`config.mk`:
```
export PLATFORM = ihp-sg13g2
export DESIGN_NAME = fetch_stage
export DESIGN_NICKNAME = d
export VERILOG_FILES = /design/src/rtl/riscv_pkg.sv /design/src/rtl/fetch_skid_buf.sv /design/src/rtl/fetch_stage.sv
export SDC_FILE = /design/constraint.sdc
export NUM_CORES = 1
export LEC_CHECK = 0
export BUFFER_PORTS_ARGS = -buffer_cell sg13g2_buf_2
export CAP_MARGIN = 30
export CORE_MARGIN = 18
export CORE_UTILIZATION = 35
export CTS_CLUSTER_SIZE = 7
export DETAILED_ROUTE_END_ITERATION = 6
export GPL_ROUTABILITY_DRIVEN = 0
export SYNTH_ARGS = -nofsm -noshare
export SYNTH_HDL_FRONTEND = slang
export SYNTH_HIERARCHICAL = 1
export SYNTH_SLANG_ARGS = --single-unit
export TNS_END_PERCENT = 10
```
`constraint.sdc`:
```
create_clock -name clk -period 1.8 [get_ports clk]
set_clock_uncertainty 0.15 [all_clocks]
set_input_delay 0.09 -clock clk [delete_from_list [all_inputs] [get_ports clk]]
set_output_delay 0.09 -clock clk [all_outputs]
set_load 0.02 [all_outputs]
```
`src/rtl/riscv_pkg.sv`:
```
// Shared RV32I core definitions: widths, canonical NOP, reset vector, fetch FSM states.
// Pure declarations; no latency, no backpressure.
package riscv_pkg;
   localparam int          XLEN      = 32;
   localparam logic [31:0] NOP_INSTR = 32'h0000_0013;
   localparam logic [31:0] RESET_PC  = 32'h0000_0000;

   typedef enum logic {IDLE, WAIT} fetch_state_t;
endpackage

```
`src/rtl/fetch_skid_buf.sv`:
```
// One-entry {instr, pc} holding slot for a response that IF/ID cannot take; 1-cycle fill-to-use.
// Never refuses a fill; the fetch FSM stops requesting whenever this slot would still be occupied.
module fetch_skid_buf #(
   parameter int XLEN = riscv_pkg::XLEN
) (
   input  logic            clk,
   input  logic            rst,
   input  logic            clear,
   input  logic            fill,
   input  logic            drain,
   input  logic [31:0]     fill_instr,
   input  logic [XLEN-1:0] fill_pc,
   output logic            vld,
   output logic            vld_next,
   output logic [31:0]     instr,
   output logic [XLEN-1:0] pc
);
   import riscv_pkg::*;

   // A fill in the same cycle as a drain means the slot is reloaded, not emptied.
   assign vld_next = !clear && (fill || (vld && !drain));

   always_ff @(posedge clk) begin
      if (rst) begin
         vld   <= 1'b0;
         instr <= 32'h0;
         pc    <= '0;
      end else begin
         vld <= vld_next;
         if (fill && !clear) begin
            instr <= fill_instr;
            pc    <= fill_pc;
         end
      end
   end
endmodule

```
`src/rtl/fetch_stage.sv`:
```
// PC, single-outstanding imem handshake and IF/ID register; instr reaches instrD 2 cycles after its request.
// Backpressure: stallD holds IF/ID, one skid slot absorbs a late response, requests stop while it stays full.
module fetch_stage #(
   parameter int              XLEN     = riscv_pkg::XLEN,
   parameter logic [XLEN-1:0] RESET_PC = XLEN'(riscv_pkg::RESET_PC)
) (
   input  logic            clk,
   input  logic            rst,
   input  logic            stallF,
   input  logic            stallD,
   input  logic            flushD,
   input  logic            pcsrcE,
   input  logic [XLEN-1:0] pctargetE,
   output logic            imem_req,
   output logic [XLEN-1:0] imem_addr,
   input  logic            imem_ready,
   input  logic            imem_rvalid,
   input  logic [31:0]     imem_rdata,
   output logic [31:0]     instrD,
   output logic [XLEN-1:0] pcD,
   output logic [XLEN-1:0] pcplus4D,
   output logic            validD
);
   import riscv_pkg::*;

   fetch_state_t    state, state_nxt;
   logic            kill, kill_nxt;
   logic [XLEN-1:0] pcf;
   logic [XLEN-1:0] reqpc;
   logic            hs;
   logic            rv_ok;
   logic            buf_clear, buf_fill, buf_drain;
   logic            buf_vld, buf_vld_next;
   logic [31:0]     buf_instr;
   logic [XLEN-1:0] buf_pc;
   logic            unused_tgt_lsb;

   assign unused_tgt_lsb = ^pctargetE[1:0];

   // Responses are only honoured for a live, non-killed request.
   assign rv_ok     = imem_rvalid && (state == WAIT) && !kill;
   assign buf_clear = pcsrcE || flushD;
   assign buf_drain = buf_vld && !stallD;
   assign buf_fill  = rv_ok && (stallD || buf_vld);

   // Issue only if the skid slot will be free at the end of this cycle, so the reply always has a home.
   assign imem_req  = !rst && !stallF && !pcsrcE && !kill &&
                      ((state == IDLE) || imem_rvalid) && !buf_vld_next;
   assign hs        = imem_req && imem_ready;
   assign imem_addr = {pcf[XLEN-1:2], 2'b00};

   always_comb begin
      state_nxt = state;
      kill_nxt  = kill;
      case (state)
         IDLE: if (hs) state_nxt = WAIT;
         WAIT: begin
            if (imem_rvalid) begin
               state_nxt = hs ? WAIT : IDLE;
               kill_nxt  = 1'b0;
            end else if (pcsrcE) begin
               kill_nxt  = 1'b1;
            end
         end
         default: state_nxt = IDLE;
      endcase
   end

   always_ff @(posedge clk) begin
      if (rst) begin
         state <= IDLE;
         kill  <= 1'b0;
      end else begin
         state <= state_nxt;
         kill  <= kill_nxt;
      end
   end

   always_ff @(posedge clk) begin
      if (rst) begin
         pcf   <= RESET_PC;
         reqpc <= '0;
      end else begin
         if (pcsrcE)  pcf <= {pctargetE[XLEN-1:2], 2'b00};
         else if (hs) pcf <= pcf + XLEN'(4);
         if (hs) reqpc <= pcf;
      end
   end

   fetch_skid_buf #(.XLEN(XLEN)) u_skid (
      .clk        (clk),
      .rst        (rst),
      .clear      (buf_clear),
      .fill       (buf_fill),
      .drain      (buf_drain),
      .fill_instr (imem_rdata),
      .fill_pc    (reqpc),
      .vld        (buf_vld),
      .vld_next   (buf_vld_next),
      .instr      (buf_instr),
      .pc         (buf_pc)
   );

   always_ff @(posedge clk) begin
      if (rst || flushD || pcsrcE) begin
         validD   <= 1'b0;
         instrD   <= NOP_INSTR;
         pcD      <= '0;
         pcplus4D <= '0;
      end else if (stallD) begin
         validD   <= validD;
      end else if (buf_vld) begin
         validD   <= 1'b1;
         instrD   <= buf_instr;
         pcD      <= buf_pc;
         pcplus4D <= buf_pc + XLEN'(4);
      end else if (rv_ok) begin
         validD   <= 1'b1;
         instrD   <= imem_rdata;
         pcD      <= reqpc;
         pcplus4D <= reqpc + XLEN'(4);
      end else begin
         validD   <= 1'b0;
         instrD   <= NOP_INSTR;
         pcD      <= '0;
         pcplus4D <= '0;
      end
   end
endmodule

```
## After elaboration in Yosys (flattened, before gate mapping)

Cells that the tools add are included.

- Register bits: 228
- Input port bits: 72
- Output and inout bits: 130
- Logic and storage cells: 62

- Add/subtract/negate cells: 3
- Muxes and demuxes: 15
- Bitwise operators: 1
- Reduce and logical (&&, ||, !) cells: 31

Operators with widths:

| operator | count |
|---|---|
| 32-bit two-way mux | 8 |
| 32-bit by 3-bit adder with 32-bit output (second input constant) | 3 |
| 1-bit logical AND | 13 |
| 1-bit logical NOT | 8 |
| 1-bit logical OR | 6 |
| 1-bit two-way mux | 6 |
| 2-bit nonzero test | 2 |
| 1-bit one-hot mux with 2 select lines | 1 |
| 2-bit AND reduction | 1 |
| 2-bit OR reduction | 1 |
| 1-bit inverter | 1 |

## Longest topological paths before layout

Gate-level depths: netlist (run 1).

- Word-level depth: 12
- Gate-level depth with buffers: 15
- Mapped depth without buffers: 10

## Modules after synthesis

The synthesis (run 1) kept the hierarchy.

Modules (own cells, without submodules):

| module | instances | cells an instance | area an instance (um^2) | seq. area each (um^2) |
|---|---|---|---|---|
| fetch_stage | 1 | 1036 | 16378.0 | 7691.2 |
| fetch_skid_buf | 1 | 286 | 6038.3 | 3184.3 |

## Worst setup path before layout (run 1)

Ideal clock, no wire load.

- Kind: register to register
- Start: register u_skid.vld
- End: register pcf[11]
- Library setup time: 125 ps
- Data arrival time: 1612 ps
- Path slack: -87 ps
- Stages on the path, launching flop included: 14
- Buffers on the path: 4
- Path through: dfrbpq_1 buf_1 buf_1 nor2b_1 nand2b_1 a21oi_1 nor2_1 and4_1 buf_2 and4_1 buf_2 nand2_1 a221oi_1 nor3_1

- Cells in the longest elaborated chain, start to end: 9
- Elaborated cells between the ends (all ways): 11
- Classes of those cells: 11 x reduce/logical

Ends and longest elaborated chain:

| item | RTL line | RTL |
|---|---|---|
| start, declared | fetch_skid_buf.sv:13 | `output logic vld,` |
| start signal, assigned | fetch_skid_buf.sv:29 | `vld <= vld_next;` |
| 1-bit logical AND | fetch_stage.sv:43 | `assign buf_drain = buf_vld && !stallD;` |
| via buf_drain | fetch_stage.sv:32 | `logic buf_clear, buf_fill, buf_drain;` |
| 1-bit logical NOT | fetch_skid_buf.sv:21 | `assign vld_next = !clear && (fill \|\| (vld && !drain));` |
| 1-bit logical AND | fetch_skid_buf.sv:21 |  |
| 1-bit logical OR | fetch_skid_buf.sv:21 |  |
| 1-bit logical AND | fetch_skid_buf.sv:21 |  |
| via buf_vld_next | fetch_stage.sv:33 | `logic buf_vld, buf_vld_next;` |
| 1-bit logical NOT | fetch_stage.sv:48 | `((state == IDLE) \|\| imem_rvalid) && !buf_vld_next;` |
| 1-bit logical AND | fetch_stage.sv:48 |  |
| 1-bit logical AND | fetch_stage.sv:49 | `assign hs = imem_req && imem_ready;` |
| 2-bit nonzero test (no source line) | n/a |  |
| end signal, assigned | fetch_stage.sv:84 | `if (pcsrcE) pcf <= {pctargetE[XLEN-1:2], 2'b00};` |
| end signal, assigned | fetch_stage.sv:85 | `else if (hs) pcf <= pcf + XLEN'(4);` |
| end, declared | fetch_stage.sv:28 | `logic [XLEN-1:0] pcf;` |

The timed path passes the listed nets, and every way through them passes these cells.
A chain may end at the register's enable or synchronous reset.

## Worst setup path in the final report (run 1)

Ends and elaborated chain as after synthesis.

==> metrics.yaml, run 1 <==
p_int_mw: 10.0
core_mm2: 0.0630
initial_core_util: 0.356
max_freq_ghz: 0.587
fillCellCount: 3726
nets: 1997
insertion_delay_ns: 0.29
avgSynthCellArea_um2: 17.0
antenna_found_initial: 0
vdd_drop_max_mv: 8.11
fin_crit_sh: 0.947
path_class: "register to register"
first_pass_iters: 5
holdPathStages: 4
grt_start_max_net_pins: 9
total_power_mw: 12.0
crit_path_max_fanout: 6
rows: 66
design_area_mm2: 0.0289
synth.area.top_cells: "dfrbpq_1, nor2b_1, a221oi_1"
synth_area_leader_cell: "dfrbpq_1"
power_density_mw_per_mm2: 416
cts_buffers: 41
synth_area_mm2: 0.0224
track_usage: 0.0781
hold_violations: 0
cp.arrival_ns: 1.72
min_period_ns: 1.70
ys_types: 34
root_buffer: "buf_8"
cp-end-kind: "register"
detail_route.vias_per_cell: 5.65
die-area_mm2: 0.0836
p_switching_mw: 1.98
drv_slew: 0
slew_headroom: 0.863
clk_pin_slew_ns: 0.02
synth_warnings: 4
rr_worst_depth: 9
wl_per_cell_um: 26.6
drc: 0
clock_power_share: 0.372
drv_cap: 0
cp-start-kind: "register"
synth_top_cell_area_share: 0.485
p_seq_frac: 0.568
post-route-util: 0.459
grt_pass1_vias: 11343
fp.dieH_um: 289
status: "complete, no violations"
cts_tree: "done"
hpwl_mm: 40.4
tapCellCount: 0
diodes: 0
hold_class: "input pin to register"
swShare: 0.164
wl_mm: 51.1
die_w_um: 289
clockBufferDepth: 3
vias: 10871
area_delta_synth_final_pct: 28.9
crit_required_ns: 1.81
rsz0062_at_grt: "true"
globalRouteOverflowTotal: 0
io_pins: 202
drive_above_1_share: 0.146
synth.most_common_cell: "nor2b_1"
yosysSeqAreaShare: 0.485
ant_nets: 0
ys_seq_elements: 222
pwr-share-comb: 0.060
drtIter0Drc: 644
grt_pass1_wl_mm: 77.9
cts.sinks: 222
place_area_mm2: 0.0260
ys.flop_type: "dfrbpq_1"
worstMarginPinSlew_ns: 0.343
cts_max_level: 3
final-setup-viol-count: 0
drv_fanout: 0
io_buffers: 197
p_leak_nw: 2300
synthTopCellsByCount: "nor2b_1, dfrbpq_1, nor3_1"
netlist_instances: 1322
[sequential cells by signal, summed over array words and instances (netlist names)]
| signal | cells |
|---|---|
| validD | 1 |
| state | 1 |
| reqpc | 30 |
| instrD | 32 |
| u_skid/vld | 1 |
| u_skid/instr | 32 |
| kill | 1 |
| u_skid/pc | 32 |
| pcf | 30 |
| pcD | 32 |
| pcplus4D | 30 |
[final timing paths]
path,startpoint,endpoint,slack [ns]
setup / recovery,u_skid/vld$_SDFF_PP0_,pcf[11]$_SDFFE_PP0P_,0.1
setup reg to reg,u_skid/vld$_SDFF_PP0_,pcf[11]$_SDFFE_PP0P_,0.1
hold / removal,stallD,u_skid/vld$_SDFF_PP0_,0.02
hold reg to reg,pcplus4D[26]$_SDFFE_PP0N_,pcplus4D[26]$_SDFFE_PP0N_,0.15
[power groups by stage]
stage | Sequential, mW | Combinational, mW | Clock (mW)
2_1_floorplan | 6.91 | 0.350 | 0
3_3_place_gp | 6.88 | 0.616 | 0
3_5_place_dp | 6.88 | 0.622 | 0
4_1_cts | 6.83 | 0.716 | 4.53
5_1_grt | 6.83 | 0.800 | 4.73
6_report | 6.83 | 0.724 | 4.48
[through the flow]
step,setup slack [ns],std cells,TNS (ns),hold slack [ns]
global route,-0.0268,1924,-0.0293,0.0289
CTS,0.00403,1923,0,0.0166
detailed placement,-0.0564,1811,-0.0799,0.127
floorplan,0.000979,1545,0,0.0356
finish,0.0954,1924,0,0.0242
global placement,0.00712,1811,0,0.117
[per-layer routing]
| metal | vias to the layer above | routed length, µm | global-route usage |
|---|---|---|---|
| Metal5 | - | 0 | 0 |
| Metal3 | 195 | 23500 | 0.130 |
| Metal4 | 0 | 1170 | 0.00112 |
| Metal1 | 5781 | - | - |
| Metal2 | 4895 | 26500 | 0.187 |
[cell type report]
class                           count  area, µm²  share of cell area
Clock inverter                      1       7.26            0.000251
Inverter                           26        142             0.00490
Clock buffer                       41       1660              0.0576
Sequential cell                   222      10900               0.376
Timing Repair Buffer              477       4600               0.159
Multi-Input combinational cell    931       9970               0.345
Tie cell                          226       1640              0.0568
[cells in the final DEF (no fill, tap or decap), types with 32 or more instances in the layout]
cell type	Yosys	final
nor2b_1	227	226
a21oi_1	67	67
buf_2	29	215
tiehi	2	222
dlygate4sd3_1	0	69
nand2_1	94	94
xnor2_1	43	43
mux2_1	67	67
dfrbpq_1	222	222
nand3_1	32	32
buf_1	92	183
nor2_1	51	50
nor3_1	100	99
a221oi_1	94	94
buf_16	6	32
[cell families (layout without fill, tap and decap cells)]
logic type | Yosys count | in the layout | share of synthesized area
other | 3 | 226 | 0.000971
AOI/OAI and AO/OA | 196 | 196 | 0.103
buffers and inverters | 166 | 545 | 0.0704
muxes | 67 | 67 | 0.0542
and+or+nand+nor | 602 | 602 | 0.243
DFF | 222 | 222 | 0.485
xor gates and xnor gates | 66 | 66 | 0.0427
[what timing repair did]
action	CTS	global route
pin swaps	1	6
setup buffers	0	1
endpoints found under the hold margin	99	0
setup endpoints to repair	2	53
hold buffers	70	0
gates resized for setup	1	17
[worst max-delay path, cell delays in order, from the launching register on]
cell and delay [ns]:
dfrbpq_1 0.21, nor2b_2 0.14, nand2b_1 0.09, a21oi_1 0.09
nor2_2 0.09, and4_2 0.22, and4_1 0.26, nand2_1 0.08
a221oi_1 0.17, nor3_1 0.09
Power figures use the tool's default switching activity.
==> run 2: changes to the inputs <==
--- a/config.mk
+++ b/config.mk
@@ -5,13 +5,16 @@
 export SDC_FILE = /design/constraint.sdc
 export NUM_CORES = 1
 export LEC_CHECK = 0
-export BUFFER_PORTS_ARGS = -buffer_cell sg13g2_buf_2
+export BUFFER_PORTS_ARGS = -buffer_cell sg13g2_buf_1
 export CAP_MARGIN = 30
+export CELL_PAD_IN_SITES_DETAIL_PLACEMENT = 0
+export CELL_PAD_IN_SITES_GLOBAL_PLACEMENT = 1
 export CORE_MARGIN = 18
 export CORE_UTILIZATION = 35
-export CTS_CLUSTER_SIZE = 7
+export CTS_CLUSTER_SIZE = 5
 export DETAILED_ROUTE_END_ITERATION = 6
 export GPL_ROUTABILITY_DRIVEN = 0
+export PLACE_DENSITY_LB_ADDON = 0.1
 export SYNTH_ARGS = -nofsm -noshare
 export SYNTH_HDL_FRONTEND = slang
 export SYNTH_HIERARCHICAL = 1
==> metrics.yaml, run 2 (synthesis results as in run 1) <==
critPathSlowestCell: "and4_1"  # unchanged
crit_path_max_fanout: 5  # was 6
swShare: 0.166  # was 0.164
fillCellCount: 3786  # was 3726
cpPeakStageDelay_ns: 0.27  # was 0.26 ns
crit_required_ns: 1.84  # was 1.81 ns
slew_headroom: 0.873  # was 0.863
crit_path_frequent_cell: "nor3_1"
cp-start-kind: "register"  # unchanged
cp-end-kind: "register"  # unchanged
root_buffer: "buf_8"  # unchanged
drv_slew: 0  # unchanged
drv_cap: 0  # unchanged
hpwl_mm: 40.9  # was 40.4 mm
cp.arrival_ns: 1.72  # about the same
place_area_mm2: 0.0261  # was 0.0260 mm²
design_area_mm2: 0.0297  # was 0.0289 mm²
status: "complete, no violations"  # unchanged
globalRouteOverflowTotal: 0  # unchanged
vdd_drop_max_mv: 8.36  # was 8.11 mV
holdWs_ns: 0.0545  # was 0.0242 ns
min_period_ns: 1.69  # was 1.70 ns
diodes: 0  # unchanged
path_class: "register to register"  # unchanged
path_cells: "buf_1 -> and4_1 -> nand4_1 -> nor3_1 -> xor2_1 -> a221oi_1 -> nor3_1"  # was nor2b_2 -> nand2b_1 -> a21oi_1 -> nor2_2 -> and4_2 -> and4_1 -> nand2_1 -> a221oi_1 -> nor3_1
hold_violations: 0  # unchanged
detailroute.wirelength.metal4_um: 488  # was 1.17 mm
tns_ns: 0  # unchanged
insertion_delay_ns: 0.32  # was 0.29 ns
metal3_length_mm: 25.5  # was 23.5 mm
clk_pin_slew_ns: 0.02  # about the same
first_pass_iters: 4  # was 5
crit_buf_inv: 1  # was 0
ant_nets: 0  # unchanged
antenna_found_initial: 0  # unchanged
clockBufferDepth: 3  # unchanged
p_switching_mw: 2.25  # was 1.98 mW
cts_buffers: 54  # was 41
power_density_mw_per_mm2: 458  # was 416 mW/mm²
max_freq_ghz: 0.592  # was 0.587 GHz
p_int_mw: 11.3  # was 10.0 mW
grt_pass1_vias: 11617  # was 11343
crit_family: "simple AND/OR/NAND/NOR gates"  # unchanged
die-area_mm2: 0.0836  # unchanged
wl_mm: 51.7  # was 51.1 mm
cts.sinks: 222  # unchanged
total_power_mw: 13.6  # was 12.0 mW
final_common_cell: "buf_1"  # was nor2b_1
area_delta_synth_final_pct: 32.4  # was 28.9%
grt_pass1_wl_mm: 79.7  # was 77.9 mm
grt_start_max_net_pins: 9  # unchanged
top_layer: "Metal4"  # unchanged
io_pins: 202  # unchanged
cts_tree: "done"  # unchanged
final-setup-viol-count: 0  # unchanged
drv_fanout: 0  # unchanged
drc: 0  # unchanged
setup_slack_ns: 0.112  # was 0.0954 ns
worstMarginPinSlew_ns: 0.318  # was 0.343 ns
nets: 2037  # was 1997
layout_common_cells: "buf_1, nor2b_1, dfrbpq_1, tiehi, nor3_1"  # was nor2b_1, dfrbpq_1, tiehi
pwr-share-comb: 0.051  # was 0.060
rsz0062_at_grt: "true"  # unchanged
fin_crit_sh: 0.938  # was 0.947
rrSetupSlack_ns: 0.11  # was 0.1 ns
fp.dieH_um: 289  # unchanged
core_mm2: 0.0630  # unchanged
tapCellCount: 0  # unchanged
rows: 66  # unchanged
p_seq_frac: 0.503  # was 0.568
vias: 10708  # was 10871
hold_class: "input pin to register"  # unchanged
drive_above_1_share: 0.0595  # was 0.146
wl_per_cell_um: 26.3  # was 26.6 µm
clock_power_share: 0.446  # was 0.372
metal2Wirelength_mm: 25.7  # was 26.5 mm
io_buffers: 197  # unchanged
stdcell_count: 1967  # was 1924
drtIter0Drc: 482  # was 644
track_usage: 0.0803  # was 0.0781
dp_cells: 1839  # was 1811
p_leak_nw: 2240  # was 2300 nW
pre_cts_ws_ns: 0.0477  # was -0.0564 ns
cts_max_level: 3  # unchanged
initial_core_util: 0.356  # unchanged
post-route-util: 0.471  # was 0.459
die_w_um: 289  # unchanged
detail_route.vias_per_cell: 5.44  # was 5.65
-- run 2: cell count changes in the layout (fill, tap and decap cells not counted), moves of 2 or more --
| cell | delta |
|---|---|
| nor2_2 | +2 |
| buf_8 | +11 |
| nor2_1 | -2 |
| buf_1 | +207 |
| buf_16 | +17 |
| buf_4 | +2 |
| buf_2 | -192 |
-- run 2: routing by layer --
metal | GRT usage | vias to the layer above
Metal5 | 0 | -
Metal4 | 0 | 0
Metal3 | 0.144 | 86
Metal2 | 0.180 | 4765
Metal1 | - | 5857
-- run 2: timing repair --
action,CTS,global route
setup buffers,0,1
gates resized for setup,0,10
endpoints found under the setup margin,0,63
hold buffers,69,0
endpoints found under the hold margin,99,0
-- run 2: final cells by class --
class	count	area, µm²	area share
Sequential cell	222	10900	0.366
Multi-Input combinational cell	931	9970	0.336
Timing Repair Buffer	504	4650	0.157
Clock buffer	58	2410	0.0813
Tie cell	226	1640	0.0552
Inverter	26	142	0.00477
-- run 2: worst paths after layout --
| path | startpoint | endpoint | depth (start not counted) |
|---|---|---|---|
| hold / removal | stallD | pcD[1]$_SDFFE_PP0N_ | 5 |
| hold reg to reg | pcplus4D[29]$_SDFFE_PP0N_ | pcplus4D[29]$_SDFFE_PP0N_ | 2 |
| setup / recovery | reqpc[14]$_SDFFE_PP0P_ | pcplus4D[23]$_SDFFE_PP0N_ | 7 |
| setup reg to reg | reqpc[14]$_SDFFE_PP0P_ | pcplus4D[23]$_SDFFE_PP0N_ | 7 |
-- run 2: worst reg2reg max path, stage by stage, from the launching register on --
cell and delay, ns:
dfrbpq_1 0.18, buf_1 0.15, and4_1 0.27, nand4_1 0.22, nor3_1 0.21, xor2_1 0.17, a221oi_1 0.12, nor3_1 0.09
-- run 2: power groups by stage --
stage          sequential [mW]  combinational [mW]  clock [mW]
2_1_floorplan             6.91               0.350           0
3_3_place_gp              6.88               0.608           0
3_5_place_dp              6.88               0.609           0
4_1_cts                   6.83               0.700        6.15
5_1_grt                   6.84               0.781        6.35
6_report                  6.83               0.696        6.06
